--- src/rtl/sensor_cond_pkg.sv ---
// Shared constants and types for the sensor conditioning block.
// Holds the production defaults and the reduced FAST_SIM timer widths.
package sensor_cond_pkg;
  localparam int ADC_W = 12;
  typedef logic [ADC_W-1:0] adc_t;

  localparam int   SMPL_W_DEF     = 16;
  localparam int   CAD_W_DEF      = 22;
  localparam int   CURR_SHIFT_DEF = 2;
  localparam int   TORQ_SHIFT_DEF = 5;
  localparam adc_t BATT_THRES_DEF = 12'hA98;
  localparam adc_t BATT_HYST_DEF  = 12'h040;

  // FAST_SIM set: short sample and cadence timers for simulation
  localparam int FAST_SMPL_W = 4;
  localparam int FAST_CAD_W  = 12;
endpackage

--- src/rtl/sensor_cond_if.sv ---
// A2D-side readings into the conditioner and conditioned results out.
// master = A2D/consumer side, slave = sensor_cond.
interface sensor_cond_if;
  import sensor_cond_pkg::*;

  adc_t       batt;
  adc_t       curr;
  adc_t       torque;
  logic       cadence_raw;
  adc_t       avg_curr;
  adc_t       avg_torque;
  logic [7:0] cadence_per;
  logic       not_pedaling;
  logic       batt_low;

  modport master (
    output batt, curr, torque, cadence_raw,
    input  avg_curr, avg_torque, cadence_per, not_pedaling, batt_low
  );

  modport slave (
    input  batt, curr, torque, cadence_raw,
    output avg_curr, avg_torque, cadence_per, not_pedaling, batt_low
  );
endinterface

--- src/rtl/sensor_cond_ema_filt.sv ---
// Exponential moving average acc += din - acc/2^SHIFT, with optional preload.
// dout is registered from the updated accumulator so it tracks on the enable edge.
module ema_filt
  import sensor_cond_pkg::*;
#(
  parameter int SHIFT = 2
) (
  input  logic clk,
  input  logic rst_n,
  input  logic en,
  input  logic load,
  input  adc_t din,
  output adc_t dout
);
  localparam int ACC_W = ADC_W + SHIFT;

  logic [ACC_W-1:0] acc;
  logic [ACC_W-1:0] acc_nxt;

  // Steady state is acc = din<<SHIFT, so ACC_W bits never overflow.
  function automatic logic [ACC_W-1:0] ema_step(input logic [ACC_W-1:0] a, input adc_t d);
    return a - (a >> SHIFT) + ACC_W'(d);
  endfunction

  always_comb begin
    acc_nxt = ema_step(acc, din);
    if (load) acc_nxt = {din, {SHIFT{1'b0}}};
  end

  always_ff @(posedge clk or negedge rst_n) begin
    if (!rst_n) begin
      acc  <= '0;
      dout <= '0;
    end else if (en) begin
      acc  <= acc_nxt;
      dout <= acc_nxt[ACC_W-1 -: ADC_W];
    end
  end
endmodule

--- src/rtl/sensor_cond.sv ---
// Conditions A2D readings: current/torque EMA filters, cadence period
// measurement with not-pedaling detection, and battery-low hysteresis.
module sensor_cond
  import sensor_cond_pkg::*;
#(
  parameter int   SMPL_W     = SMPL_W_DEF,
  parameter int   CAD_W      = CAD_W_DEF,
  parameter int   CURR_SHIFT = CURR_SHIFT_DEF,
  parameter int   TORQ_SHIFT = TORQ_SHIFT_DEF,
  parameter adc_t BATT_THRES = BATT_THRES_DEF,
  parameter adc_t BATT_HYST  = BATT_HYST_DEF
) (
  input logic         clk,
  input logic         rst_n,
  sensor_cond_if.slave sif
);
  localparam logic [ADC_W:0] BATT_CLR = {1'b0, BATT_THRES} + {1'b0, BATT_HYST};

  logic [SMPL_W-1:0] smpl_cnt;
  logic              smpl;
  logic              cad_ff1, cad_ff2, cad_ff3;
  logic              cad_rise;
  logic [CAD_W-1:0]  per_cnt;
  logic              per_sat;
  logic [7:0]        cadence_per_q;
  logic              not_pedaling_q;
  logic              batt_low_q;

  function automatic logic [CAD_W-1:0] sat_inc(input logic [CAD_W-1:0] v);
    return (&v) ? v : v + CAD_W'(1);
  endfunction

  assign smpl     = &smpl_cnt;
  assign per_sat  = &per_cnt;
  assign cad_rise = cad_ff2 & ~cad_ff3;

  always_ff @(posedge clk or negedge rst_n) begin
    if (!rst_n) smpl_cnt <= '0;
    else        smpl_cnt <= smpl_cnt + SMPL_W'(1);
  end

  // A rise in the same clock as saturation still restarts the period.
  always_ff @(posedge clk or negedge rst_n) begin
    if (!rst_n) begin
      cad_ff1        <= 1'b0;
      cad_ff2        <= 1'b0;
      cad_ff3        <= 1'b0;
      per_cnt        <= '1;
      cadence_per_q  <= 8'hFF;
      not_pedaling_q <= 1'b1;
    end else begin
      cad_ff1        <= sif.cadence_raw;
      cad_ff2        <= cad_ff1;
      cad_ff3        <= cad_ff2;
      not_pedaling_q <= per_sat;
      if (cad_rise) begin
        cadence_per_q <= per_cnt[CAD_W-1 -: 8];
        per_cnt       <= '0;
      end else begin
        per_cnt <= sat_inc(per_cnt);
        if (per_sat) cadence_per_q <= 8'hFF;
      end
    end
  end

  always_ff @(posedge clk or negedge rst_n) begin
    if (!rst_n) begin
      batt_low_q <= 1'b0;
    end else if (smpl) begin
      if (sif.batt < BATT_THRES)                  batt_low_q <= 1'b1;
      else if ({1'b0, sif.batt} >= BATT_CLR)      batt_low_q <= 1'b0;
    end
  end

  ema_filt #(.SHIFT(CURR_SHIFT)) u_curr_filt (
    .clk  (clk),
    .rst_n(rst_n),
    .en   (smpl),
    .load (1'b0),
    .din  (sif.curr),
    .dout (sif.avg_curr)
  );

  // First rise after a stall preloads so torque tracks immediately.
  ema_filt #(.SHIFT(TORQ_SHIFT)) u_torq_filt (
    .clk  (clk),
    .rst_n(rst_n),
    .en   (cad_rise),
    .load (not_pedaling_q),
    .din  (sif.torque),
    .dout (sif.avg_torque)
  );

  assign sif.cadence_per  = cadence_per_q;
  assign sif.not_pedaling = not_pedaling_q;
  assign sif.batt_low     = batt_low_q;
endmodule
--- src/flat_wrapper.sv ---
// flat-port wrapper written by rule: the top's interface ports become plain ports
module sensor_cond_flat import sensor_cond_pkg::*;
#(
  parameter int   SMPL_W     = SMPL_W_DEF,
  parameter int   CAD_W      = CAD_W_DEF,
  parameter int   CURR_SHIFT = CURR_SHIFT_DEF,
  parameter int   TORQ_SHIFT = TORQ_SHIFT_DEF,
  parameter adc_t BATT_THRES = BATT_THRES_DEF,
  parameter adc_t BATT_HYST  = BATT_HYST_DEF
)
  (clk, rst_n, sif_batt, sif_curr, sif_torque, sif_cadence_raw, sif_avg_curr, sif_avg_torque, sif_cadence_per, sif_not_pedaling, sif_batt_low);
  sensor_cond_if sif_i ();
  input logic clk;
  input logic rst_n;
  input wire logic [$bits(sif_i.batt)-1:0] sif_batt;
  input wire logic [$bits(sif_i.curr)-1:0] sif_curr;
  input wire logic [$bits(sif_i.torque)-1:0] sif_torque;
  input wire logic [$bits(sif_i.cadence_raw)-1:0] sif_cadence_raw;
  output wire logic [$bits(sif_i.avg_curr)-1:0] sif_avg_curr;
  output wire logic [$bits(sif_i.avg_torque)-1:0] sif_avg_torque;
  output wire logic [$bits(sif_i.cadence_per)-1:0] sif_cadence_per;
  output wire logic [$bits(sif_i.not_pedaling)-1:0] sif_not_pedaling;
  output wire logic [$bits(sif_i.batt_low)-1:0] sif_batt_low;
  assign sif_i.batt = sif_batt;
  assign sif_i.curr = sif_curr;
  assign sif_i.torque = sif_torque;
  assign sif_i.cadence_raw = sif_cadence_raw;
  assign sif_avg_curr = sif_i.avg_curr;
  assign sif_avg_torque = sif_i.avg_torque;
  assign sif_cadence_per = sif_i.cadence_per;
  assign sif_not_pedaling = sif_i.not_pedaling;
  assign sif_batt_low = sif_i.batt_low;
  sensor_cond #(.SMPL_W(SMPL_W), .CAD_W(CAD_W), .CURR_SHIFT(CURR_SHIFT), .TORQ_SHIFT(TORQ_SHIFT), .BATT_THRES(BATT_THRES), .BATT_HYST(BATT_HYST)) u_core (.clk(clk), .rst_n(rst_n), .sif(sif_i));
endmodule
--- config.mk ---
export PLATFORM = ihp-sg13g2
export DESIGN_NAME = sensor_cond_flat
export DESIGN_NICKNAME = d
export VERILOG_FILES = /design/src/rtl/sensor_cond_pkg.sv /design/src/rtl/sensor_cond_if.sv /design/src/rtl/sensor_cond_ema_filt.sv /design/src/rtl/sensor_cond.sv /design/src/flat_wrapper.sv
export SDC_FILE = /design/constraint.sdc
export NUM_CORES = 1
export LEC_CHECK = 0
export ABC_AREA = 1
export BUFFER_PORTS_ARGS = -buffer_cell sg13g2_buf_2
export CAP_MARGIN = 20
export CORE_MARGIN = 20
export CORE_UTILIZATION = 30
export CTS_CLUSTER_DIAMETER = 60
export CTS_CLUSTER_SIZE = 5
export DETAILED_ROUTE_END_ITERATION = 12
export SETUP_SLACK_MARGIN = 0.2
export SLEW_MARGIN = 5
export SYNTH_ARGS = -nofsm -noshare
export SYNTH_HDL_FRONTEND = slang
export SYNTH_SLANG_ARGS = --single-unit
export TNS_END_PERCENT = 5
--- constraint.sdc ---
create_clock -name clk -period 2 [get_ports clk]
set_input_delay 0.2 -clock clk [delete_from_list [all_inputs] [get_ports clk]]
set_output_delay 0.2 -clock clk [all_outputs]
set_load 0.05 [all_outputs]
== After elaboration in Yosys (flattened, before gate mapping) ==
Index checks and enable logic that the tools add are counted.

* Memory bits (read-only): 0
* Latch bits: 0
* Memory bits (writable): 0
* Memories kept: 0
* Register bits: 106

* Eq/ne operators: 1
* Reductions and logical operators: 5
* Bitwise logic cells: 2
* Mux-type cells: 7
* Shift-type cells: 0
* $lt $le $gt $ge: 2
* Multipliers: 0
* Div/mod/pow operators: 0
* $add $sub $neg: 6

{| class="wikitable"
|+ Operators by type and width
! cell !! number
|-
| $mux 22 || 2
|-
| $add 22x1->22 const B || 1
|-
| $reduce_and 22->1 || 1
|-
| $add 17x12->17 || 1
|-
| $mux 17 || 1
|-
| $reduce_and 17->1 || 1
|-
| $sub 17x12->17 || 1
|-
| $add 16x1->16 const B || 1
|-
| $mux 8 || 2
|-
| $reduce_and 16->1 || 1
|-
| $add 14x12->14 || 1
|-
| $sub 14x12->14 || 1
|-
| $ge 12x12->1 const B || 1
|-
| $lt 12x12->1 const B || 1
|-
| $reduce_bool 2->1 || 2
|-
| $mux 1 || 2
|-
| $ne 2x1->1 const B || 1
|-
| $and 1x1->1 || 1
|-
| $not 1->1 || 1
|}

== Longest topological paths before layout ==
Gate-level depths: netlist of run 1.

* Word-level depth: 3
* Depth in mapped cells: 28
* Mapped depth without buffers: 28

== Hierarchy ==
From an unflattened synthesis of run 1, not the netlist that was laid out.

* Cells, all modules: 749
* Area, all modules: 10040.8 um2

{| class="wikitable"
|+ Modules (own cells, without submodules)
! module !! area each (um2) !! times used !! cells an instance !! seq. area each (um2)
|-
| sensor_cond || 4131.4 || 1 || 234 || 2498.4
|-
| ema_filt at u_core.u_torq_filt || 3169.7 || 1 || 274 || 832.8
|-
| ema_filt at u_core.u_curr_filt || 2739.7 || 1 || 241 || 685.8
|}

== Worst setup path before layout of run 1 ==
No wires, ideal clock.

* Kind: flip-flop to flip-flop
* From: register u_core.u_torq_filt.acc[7]
* To: register u_core.u_torq_filt.acc[14]
* Data arrival time: 1776 ps
* Cell stages (with the launch flop): 22
* Buffers on the path: 0
* Setup time: 119 ps
* Setup slack: 105 ps
* Data required time: 1881 ps
* Period minus slack after synthesis: 1895 ps
* Cell sequence: dfrbpq_1 > xnor2_1 > xnor2_1 > xor2_1 > o21ai_1 > nand2_2 > nand2_1 > nand2_1 > nand2_2 > nand2_2 > nand2_1 > nand3_1 > nand2_1 > nand2_1 > nand2_2 > inv_1 > o21ai_1 > nand4_1 > nand3_1 > nand3_1 > nand2_1 > nand2_1

* Word-level cells in the longest chain between the ends: 3

{| class="wikitable"
|+ RTL lines
! element !! line !! source
|-
| start, declared || sensor_cond_ema_filt.sv:17 || <nowiki>logic [ACC_W-1:0] acc;</nowiki>
|-
| start signal, assigned || sensor_cond_ema_filt.sv:35 || <nowiki>acc <= acc_nxt;</nowiki>
|-
| $sub 17x12->17 || sensor_cond_ema_filt.sv:22 || <nowiki>return a - (a >> SHIFT) + ACC_W'(d);</nowiki>
|-
| $add 17x12->17 || sensor_cond_ema_filt.sv:22 ||
|-
| $mux 17 || sensor_cond_ema_filt.sv:27 || <nowiki>if (load) acc_nxt = {din, {SHIFT{1'b0}}};</nowiki>
|}

Every way passes these cells.
A chain may end at the register's enable or synchronous reset.

== Worst setup path after layout of run 1 ==
* From: register u_core.u_torq_filt.acc[7]
* To: register u_core.u_torq_filt.acc[3]

Same word-level chain as after synthesis.

==> reports/qor.yml, run 1 <==
synthesis:
  ys.flop_type: "dfrbpq_1"
  yosys.area.top_type: "dfrbpq_1"
  synth_fp_nets: 720
  ys_top_cells_by_area: "dfrbpq_1, xnor2_1, nand2_1"
  syn_area_um2: 9491
  synth_common_cells: "nand2_1, dfrbpq_1, inv_1"
  ys_types: 30
  synth.most_common_cell: "nand2_1"
  yosys.area.top_type_share_pct: 42.33
  synthCells: 681
  avgSynthCellArea_um2: 13.94
  synth_seq_area_share_pct: 42.33
  ys_seq_elements: 82
  ys.warnings.count: 1
clock_network:
  path_clk_slew_ns: 0.03
  clockBufferDepth: 2
  cts_root_buffer: "buf_8"
  cts.htree.levels: 4
  cts_buffers: 17
  cts_tree: "built"
  clock_latency_ns: 0.30
  cts.sinks: 82
hold_path:
  hp-class: "in -> async"
route:
  via_count: 4820
  drc: 0
  wl_metal3_um: 7633
  wl_per_cell_um: 20.33
  drt-initial-drc-count: 177
  dr.pass1.iters: 5
  drt-vias-per-instance: 5.320
  antenna_left: 0
  routed_wl_um: 18420
  routed-wl-metal4_um: 896
  drt-metal2-wl_um: 9893
sta:
  timing.final.ws_setup_ns: -0.2807
  tns_ns: -1.980
  finalClockSkew_ns: 0.006335
  fin_crit_sh_pct: 114.0
  period_needed_ns: 2.281
  max_freq_mhz: 438.5
  relSlewSlack_pct: 89.92
  rsz0062_at_grt: "true"
  slew_viol_final: 0
  drv_fanout: 1
  worst_pin_slew_ns: 0.2527
  hold_violations: 0
  final-setup-viol-count: 11
layout:
  fill_cells: 1976
  drive_above_1_share_pct: 20.42
  num_antenna_cells: 0
  area_delta_synth_final_pct: 27.15
  nets: 933
place:
  globalplace.congestion: 0.5105
  dp_hpwl_um: 13370
  portBuffers: 69
  post-place-ws_ns: -0.1156
setup_path:
  critPathMaxFanout: 2
  arrival_ns: 2.44
  crit_path_end_kind: "flip-flop"
  start_kind: "flip-flop"
  required_ns: 2.16
  path_class: "reg -> reg"
die:
  die_y_um: 217.9
  die-area_um2: 47470
  chipWidth_um: 217.9
  initial_core_util_pct: 30.73
  rows: 46
  io_pins: 73
  taps: 0
  core_area_um2: 30880
global_routing:
  antenna_found_initial: 0
  grt_pass1_wl_um: 29050
  grt-ovfl-total: 0
  grtUsageTotal_pct: 5.129
  grt_max_degree: 17
  grt_pass1_vias: 4854
run_status:
  outcome: "finished, violations left"
  violations: "max-fanout violations, negative setup slack"
flow_run:
  maxCapViolations: 0
power_and_ir_drop:
  p_per_area_nw_per_um2: 680.1
  irDropWorstVdd_mv: 11.10
  power_leakage_nw: 1243
==> cell families (layout without fill, tap and decap cells) <==
logic type,count (synthesis),count (layout),share of synthesized area [%]
XOR/XNOR,91,91,13.92
flip-flops,82,82,42.33
buffers and inverters,122,347,8.297
AND/OR/NAND/NOR,256,256,22.79
AO/OA/AOI/OAI,130,130,12.67
==> layer usage <==
layer   global-route usage (%)  share of wire [%]
Metal3                   7.991                 41
Metal4                  0.2128                4.9
Metal5                       0                  0
Metal2                   12.88                 54
==> final timing paths <==
kind | from | to | slack, ns | cells past startpoint
max | u_core.u_torq_filt.acc[7]$_DFFE_PN0P_ | u_core.u_torq_filt.acc[3]$_DFFE_PN0P_ | -0.28 | 23
min | rst_n | u_core.u_curr_filt.acc[5]$_DFFE_PN0P_ | 0.14 | 1
max reg2reg | u_core.u_torq_filt.acc[7]$_DFFE_PN0P_ | u_core.u_torq_filt.acc[3]$_DFFE_PN0P_ | -0.28 | 23
min reg2reg | u_core.cad_ff1$_DFF_PN0_ | u_core.cad_ff2$_DFF_PN0_ | 0.19 | 0
max in group asynchronous | rst_n | u_core.smpl_cnt[2]$_DFF_PN0_ | 1.30 | 4
min in group clk | sif_torque[11] | u_core.u_torq_filt.acc[16]$_DFFE_PN0P_ | 0.15 | 3
==> worst max-delay path, cell delays in order (launching register included) <==
cell and delay (ns):
dfrbpq_2 0.19, xnor2_1 0.13, xnor2_1 0.15, xor2_1 0.14, o21ai_1 0.20, buf_1 0.13, buf_1 0.07, buf_1 0.08
buf_1 0.07, buf_1 0.06, buf_1 0.06, buf_1 0.07, buf_1 0.07, buf_1 0.07, buf_1 0.07, buf_2 0.07
buf_2 0.07, buf_1 0.06, buf_1 0.06, buf_1 0.07, buf_1 0.06, o21ai_1 0.05, nand2b_1 0.11, o21ai_1 0.05
==> flip-flops by register name, summed over array words and instances, names as in the netlist <==
name	cells
u_core.cad_ff2	1
u_core.smpl_cnt	16
u_core.cad_ff3	1
u_core.sif.not_pedaling	1
u_core.sif.cadence_per	8
u_core.u_curr_filt.acc	14
u_core.cad_ff1	1
u_core.u_torq_filt.acc	17
u_core.per_cnt	22
u_core.sif.batt_low	1
==> stage by stage <==
stage	total power, mW	instances	utilization (%)	area, µm²	hold slack (ns)
after floorplan	4.555	681	-	9491	0.1836
after global placement	5.231	808	34.21	10570	0.1846
after detailed placement	5.262	808	34.21	10570	0.1848
after CTS	7.695	886	38.37	11850	0.1244
after global routing	8.728	906	39.08	12070	0.1204
final	8.207	906	39.08	12070	0.1373
==> cell type report <==
type / count / area [µm²] / area share [%]
inverter: 81 / 473.6 / 3.924
clock buffer: 17 / 749.3 / 6.210
timing repair buffer: 235 / 1907 / 15.80
clock inverter: 14 / 76.20 / 0.6315
multi-input combinational: 477 / 4832 / 40.04
sequential: 82 / 4030 / 33.39
==> cells in the final DEF, fill, tap and decap left out, drive strengths merged, types with 3 or more instances in the layout <==
cell,n
nor4,4
nand3b,3
nor2,43
and2,3
xor2,28
nor2b,23
xnor2,63
dfrbpq,82
inv,95
a21oi,57
o21ai,65
a22oi,3
nand2,131
or2,5
a21o,5
nand3,20
nand2b,19
buf,251
==> repair_timing <==
action / CTS / global route
setup endpoints to repair: 49 / 58
hold buffers: 1 / 0
hold endpoints to repair: 1 / 0
setup buffers: 46 / 20
gates resized for setup: 27 / 22
pin swaps: 29 / 29
==> report_power, final <==
group,switching [mW],total [mW],internal (mW)
Clock,0.550,1.77,1.22
Combinational,2.11,3.91,1.80
Sequential,0.110,2.53,2.42
No activity file was read; power rests on OpenSTA's default activity.
==> inputs of run 2 (changes only) <==
--- a/config.mk
+++ b/config.mk
@@ -8,6 +8,7 @@
 export ABC_AREA = 1
 export BUFFER_PORTS_ARGS = -buffer_cell sg13g2_buf_2
 export CAP_MARGIN = 20
+export CORE_ASPECT_RATIO = 1.2
 export CORE_MARGIN = 20
 export CORE_UTILIZATION = 30
 export CTS_CLUSTER_DIAMETER = 60
==> reports/qor.yml, run 2 (synthesized netlist as in run 1, its figures left out) <==
run_status:
  outcome: "finished, violations left"
  violations: "max-fanout violations, negative setup slack"
power_and_ir_drop:
  switching_share_pct: 32.52
  p_per_area_nw_per_um2: 633.4
  power_leakage_nw: 1243
  intPower_mw: 5.029
  clkPwrFrac_pct: 23.7
  seqPwrFrac_pct: 33.9
  irDropWorstVdd_mv: 8.791
  combPwrFrac_pct: 42.4
  power.switching_mw: 2.425
layout:
  drive_above_1_share_pct: 21.57
  max_flop_register: "u_core.per_cnt"
  area_delta_synth_final_pct: 24.01
  fill_cells: 1949
  nets: 894
  utilization_pct: 38.50
  layout_commonest_cell: "buf_1"
  num_antenna_cells: 0
  largest_reg_flops: 22
  mostFrequentLayoutCells: "buf_1, nand2_1, inv_1, buf_2, dfrbpq_1"
  reg.largest.list: "u_core.per_cnt (22), u_core.u_torq_filt.acc (17), u_core.smpl_cnt (16)"
route:
  dr.pass1.iters: 4
  via_count: 4539
  wl_per_cell_um: 19.45
  drc: 0
  antenna_left: 0
  routed_wl_um: 16860
  drt-vias-per-instance: 5.235
  drt-initial-drc-count: 183
setup_path:
  slowest_delay_ns: 0.18
  worstPathCellList: "xnor2_1, xnor2_1, xor2_1, o21ai_1, nand2_2, buf_1, buf_1, buf_2, buf_1, buf_2, buf_2, buf_1, buf_1, buf_1, buf_2, buf_2, buf_1, buf_2, buf_2, buf_2, buf_1, buf_1, nand2b_1, o21ai_1"
  cp_num_cells: 24
  arrival_ns: 2.36
  path_class: "reg -> reg"
  crit_slowest_cell: "dfrbpq_2"
  cpMostUsedCell: "buf_1"
  reg2reg_from: "u_core.u_torq_filt.acc[7]$_DFFE_PN0P_"
  reg2reg_depth: 24
  required_ns: 2.17
  start_kind: "flip-flop"
  critPathMaxFanout: 2
  r2r_slack_ns: -0.18
  critPathTopFamily: "buffers and inverters"
  crit_end: "u_core.u_torq_filt.acc[3]$_DFFE_PN0P_"
  critPathLaunch: "u_core.u_torq_filt.acc[7]$_DFFE_PN0P_"
  crit_buf_inv: 17
  crit_path_end_kind: "flip-flop"
  reg2reg_to: "u_core.u_torq_filt.acc[3]$_DFFE_PN0P_"
clock_network:
  cts_tree: "built"
  cts_buffers: 17
  clock_latency_ns: 0.30
  path_clk_slew_ns: 0.03
  cts.sinks: 82
  cts_root_buffer: "buf_8"
  cts.htree.levels: 4
  clockBufferDepth: 2
sta:
  rsz0062_at_grt: "true"
  worst_pin_slew_ns: 0.2408
  fin_crit_sh_pct: 109.2
  relSlewSlack_pct: 90.40
  period_needed_ns: 2.184
  final-setup-viol-count: 1
  whs_ns: 0.1354
  timing.final.ws_setup_ns: -0.1845
  slew_viol_final: 0
  max_freq_mhz: 457.8
  drv_fanout: 1
  tns_ns: -0.1845
  finalClockSkew_ns: 0.01108
  hold_violations: 0
die:
  rows: 50
  chipWidth_um: 202.4
  die_y_um: 234.8
  io_pins: 73
  die-area_um2: 47530
  initial_core_util_pct: 31.04
  core_area_um2: 30570
  taps: 0
place:
  portBuffers: 69
  dp_hpwl_um: 12780
  globalplace.congestion: 0.5368
hold_path:
  hp-class: "in -> reg"
  hold_path_startpoint: "sif_torque[11]"
global_routing:
  grtUsageTotal_pct: 4.811
  antenna_found_initial: 0
  grt_max_degree: 17
  grt_pass1_wl_um: 26940
  grt-ovfl-total: 0
  grt_pass1_vias: 4565
flow_run:
  maxCapViolations: 0
[run 2: metal layers]
metal / share of wire, % / track usage (%) / wire length [µm] / vias to the layer above
Metal1: - / - / - / 2551
Metal2: 54 / 11.91 / 9085 / 1927
Metal4: 2.4 / 0 / 399 / 0
Metal5: 0 / 0 / 0 / -
Metal3: 44 / 7.804 / 7376 / 61
[run 2: cell type report]
type	count	area (µm²)	area share, %
Inverter	81	471.7	4.008
Multi-Input combinational cell	477	4821	40.96
Clock buffer	17	749.3	6.367
Timing Repair Buffer	196	1622	13.78
Clock inverter	14	76.20	0.6474
Sequential cell	82	4030	34.24
[run 2: timing repair]
action                     in CTS  in global routing
hold endpoints to repair        1                  0
setup endpoints to repair      48                 58
hold buffers                    1                  0
pin swaps                      13                 28
setup buffers                  27                  8
resized for setup              10                 42
[run 2: worst min path at each step]
stage,end,cells past startpoint
floorplan,u_core.cad_ff2$_DFF_PN0_,0
global placement,u_core.cad_ff2$_DFF_PN0_,0
detailed placement,u_core.cad_ff2$_DFF_PN0_,0
CTS,u_core.u_torq_filt.acc[16]$_DFFE_PN0P_,3
global route,u_core.u_torq_filt.acc[16]$_DFFE_PN0P_,3
finish,u_core.u_torq_filt.acc[16]$_DFFE_PN0P_,3
[run 2: power groups by stage]
stage          sequential, mW  clock (mW)  combinational, mW
2_1_floorplan            2.52           0               2.04
3_3_place_gp             2.54           0               2.70
3_5_place_dp             2.54           0               2.72
4_1_cts                  2.53        1.80               2.96
5_1_grt                  2.56        1.87               3.49
6_report                 2.53        1.76               3.16
[run 2: through the flow]
stage                     setup slack, ns  cells  instance area (µm²)  total power [mW]
after floorplan                    0.1116    681                 9491             4.555
after global placement           -0.05242    800                10510             5.233
after detailed placement         -0.08102    800                10510             5.258
after CTS                         0.02903    859                11580             7.290
after global routing              -0.3156    867                11770             7.923
final                             -0.1845    867                11770             7.455
[run 2: worst reg2reg max path: stages (launching register included)]
cell and delay [ns]:
dfrbpq_2 0.18, xnor2_1 0.11, xnor2_1 0.13, xor2_1 0.12, o21ai_1 0.15, nand2_2 0.09
buf_1 0.08, buf_1 0.07, buf_2 0.08, buf_1 0.06, buf_2 0.07, buf_2 0.08
buf_1 0.06, buf_1 0.06, buf_1 0.06, buf_2 0.07, buf_2 0.08, buf_1 0.06
buf_2 0.07, buf_2 0.08, buf_2 0.08, buf_1 0.07, buf_1 0.06, nand2b_1 0.04
o21ai_1 0.04
==> inputs of run 3 (changes only) <==
==> constraint.sdc (replaced) <==
create_clock -name clk -period 2.6 [get_ports clk]
set_input_delay 0.26 -clock clk [delete_from_list [all_inputs] [get_ports clk]]
set_output_delay 0.26 -clock clk [all_outputs]
set_load 0.05 [all_outputs]
==> reports/qor.yml, run 3 (synthesized netlist as in run 1, its figures left out) <==
run_status:
  outcome: "finished, violations left"
  violations: "max-fanout violations"
sta:
  rsz0062_at_grt: "true"
  slew_viol_final: 0
  hold_violations: 0
  whs_ns: 0.05561
  timing.final.ws_setup_ns: 0.4285
  period_needed_ns: 2.172
  drv_fanout: 1
  worst_pin_slew_ns: 0.3371
  tns_ns: 0
  max_freq_mhz: 460.5
  relSlewSlack_pct: 86.56
  fin_crit_sh_pct: 83.52
  final-setup-viol-count: 0
  finalClockSkew_ns: 0.003235
layout:
  multi_input_area_um2: 4710
  design_area_um2: 10880
  utilization_pct: 35.59
  seq_area_um2: 4021
  reg.largest.list: "u_core.per_cnt (22), u_core.u_torq_filt.acc (17), u_core.smpl_cnt (16)"
  num_antenna_cells: 0
  max_flop_register: "u_core.per_cnt"
  layout_commonest_cell: "nand2_1"
  drive_above_1_share_pct: 18.03
  mostFrequentLayoutCells: "nand2_1, inv_1, dfrbpq_1, buf_2, o21ai_1"
  area_delta_synth_final_pct: 14.64
  fill_cells: 1998
  largest_reg_flops: 22
  nets: 798
die:
  taps: 0
  io_pins: 73
  die-area_um2: 47530
  initial_core_util_pct: 31.04
  die_y_um: 234.8
  rows: 50
  core_area_um2: 30570
  chipWidth_um: 202.4
clock_network:
  cts_root_buffer: "buf_8"
  cts.sinks: 82
  clock_latency_ns: 0.29
  cts_buffers: 17
  clockBufferDepth: 2
  cts_tree: "built"
  cts.htree.levels: 4
  path_clk_slew_ns: 0.03
place:
  dp_hpwl_um: 12200
  post-place-ws_ns: 0.3417
  globalplace.congestion: 0.5284
  placed_cell_area_um2: 9990
  portBuffers: 69
setup_path:
  r2r_slack_ns: 0.43
  path_class: "reg -> reg"
  crit_path_end_kind: "flip-flop"
  reg2reg_to: "u_core.per_cnt[10]$_DFFE_PN1P_"
  crit_end: "u_core.per_cnt[10]$_DFFE_PN1P_"
  crit_buf_inv: 8
  arrival_ns: 2.33
  reg2reg_depth: 28
  start_kind: "flip-flop"
  required_ns: 2.76
  cp_num_cells: 28
  critPathTopFamily: "simple AND/OR/NAND/NOR gates"
  critPathMaxFanout: 8
  reg2reg_from: "u_core.per_cnt[0]$_DFFE_PN1P_"
  slowest_delay_ns: 0.19
  crit_slowest_cell: "dfrbpq_1"
  critPathLaunch: "u_core.per_cnt[0]$_DFFE_PN1P_"
  cpMostUsedCell: "nor2_2"
global_routing:
  grt-ovfl-total: 0
  antenna_found_initial: 0
  grt_max_degree: 17
  grt_pass1_wl_um: 24830
  grt_pass1_vias: 4263
  grtUsageTotal_pct: 4.425
route:
  drt-metal2-wl_um: 8141
  drt-initial-drc-count: 108
  routed_wl_um: 15390
  via_count: 4107
  routed-wl-metal4_um: 67
  drc: 0
  antenna_left: 0
  dr.pass1.iters: 4
  wl_metal3_um: 7177
  highest_layer: "Metal4"
  drt-vias-per-instance: 5.327
  wl_per_cell_um: 19.96
flow_run:
  maxCapViolations: 0
power_and_ir_drop:
  irDropWorstVdd_mv: 4.984
  p_per_area_nw_per_um2: 481.4
  power_leakage_nw: 1292
hold_path:
  hp-class: "in -> reg"
-- run 3: cell type report --
class,instances,area share (%)
inverters,81,4.335
repair buffers,100,7.837
clock buffers,17,6.887
flip-flops and latches,82,36.95
clock inverters,14,0.7003
multi-input cells,477,43.29
-- run 3: per-layer routing --
layer   global-route usage, %  vias up
Metal5                      0        -
Metal1                      -     2360
Metal2                  10.51     1731
Metal4                      0        0
Metal3                  7.518       16
-- run 3: how the worst min path moves through the flow --
stage                             startpoint                        to  depth (start not counted)
finish                       sif_cadence_raw  u_core.cad_ff1$_DFF_PN0_                          1
CTS                          sif_cadence_raw  u_core.cad_ff1$_DFF_PN0_                          1
detailed placement  u_core.cad_ff1$_DFF_PN0_  u_core.cad_ff2$_DFF_PN0_                          0
global placement    u_core.cad_ff1$_DFF_PN0_  u_core.cad_ff2$_DFF_PN0_                          0
floorplan           u_core.cad_ff1$_DFF_PN0_  u_core.cad_ff2$_DFF_PN0_                          0
global route                 sif_cadence_raw  u_core.cad_ff1$_DFF_PN0_                          1
-- run 3: repair_timing --
action | CTS | global route
resized for setup | 0 | 9
hold endpoints to repair | 0 | 0
setup buffers | 0 | 5
setup endpoints to repair | 0 | 16
hold buffers | 0 | 0
-- run 3: through the flow --
| stage | power, mW | std cells |
|---|---|---|
| 4_1_cts | 5.233 | 766 |
| 6_report | 5.239 | 771 |
| 5_1_grt | 5.547 | 771 |
| 3_3_place_gp | 3.827 | 735 |
| 3_5_place_dp | 3.854 | 735 |
| 2_1_floorplan | 3.504 | 681 |
-- run 3: report_power, final --
group	internal, mW	switching, mW
clock network	0.935	0.414
logic	0.776	1.11
registers	1.86	0.144
total	3.57	1.67
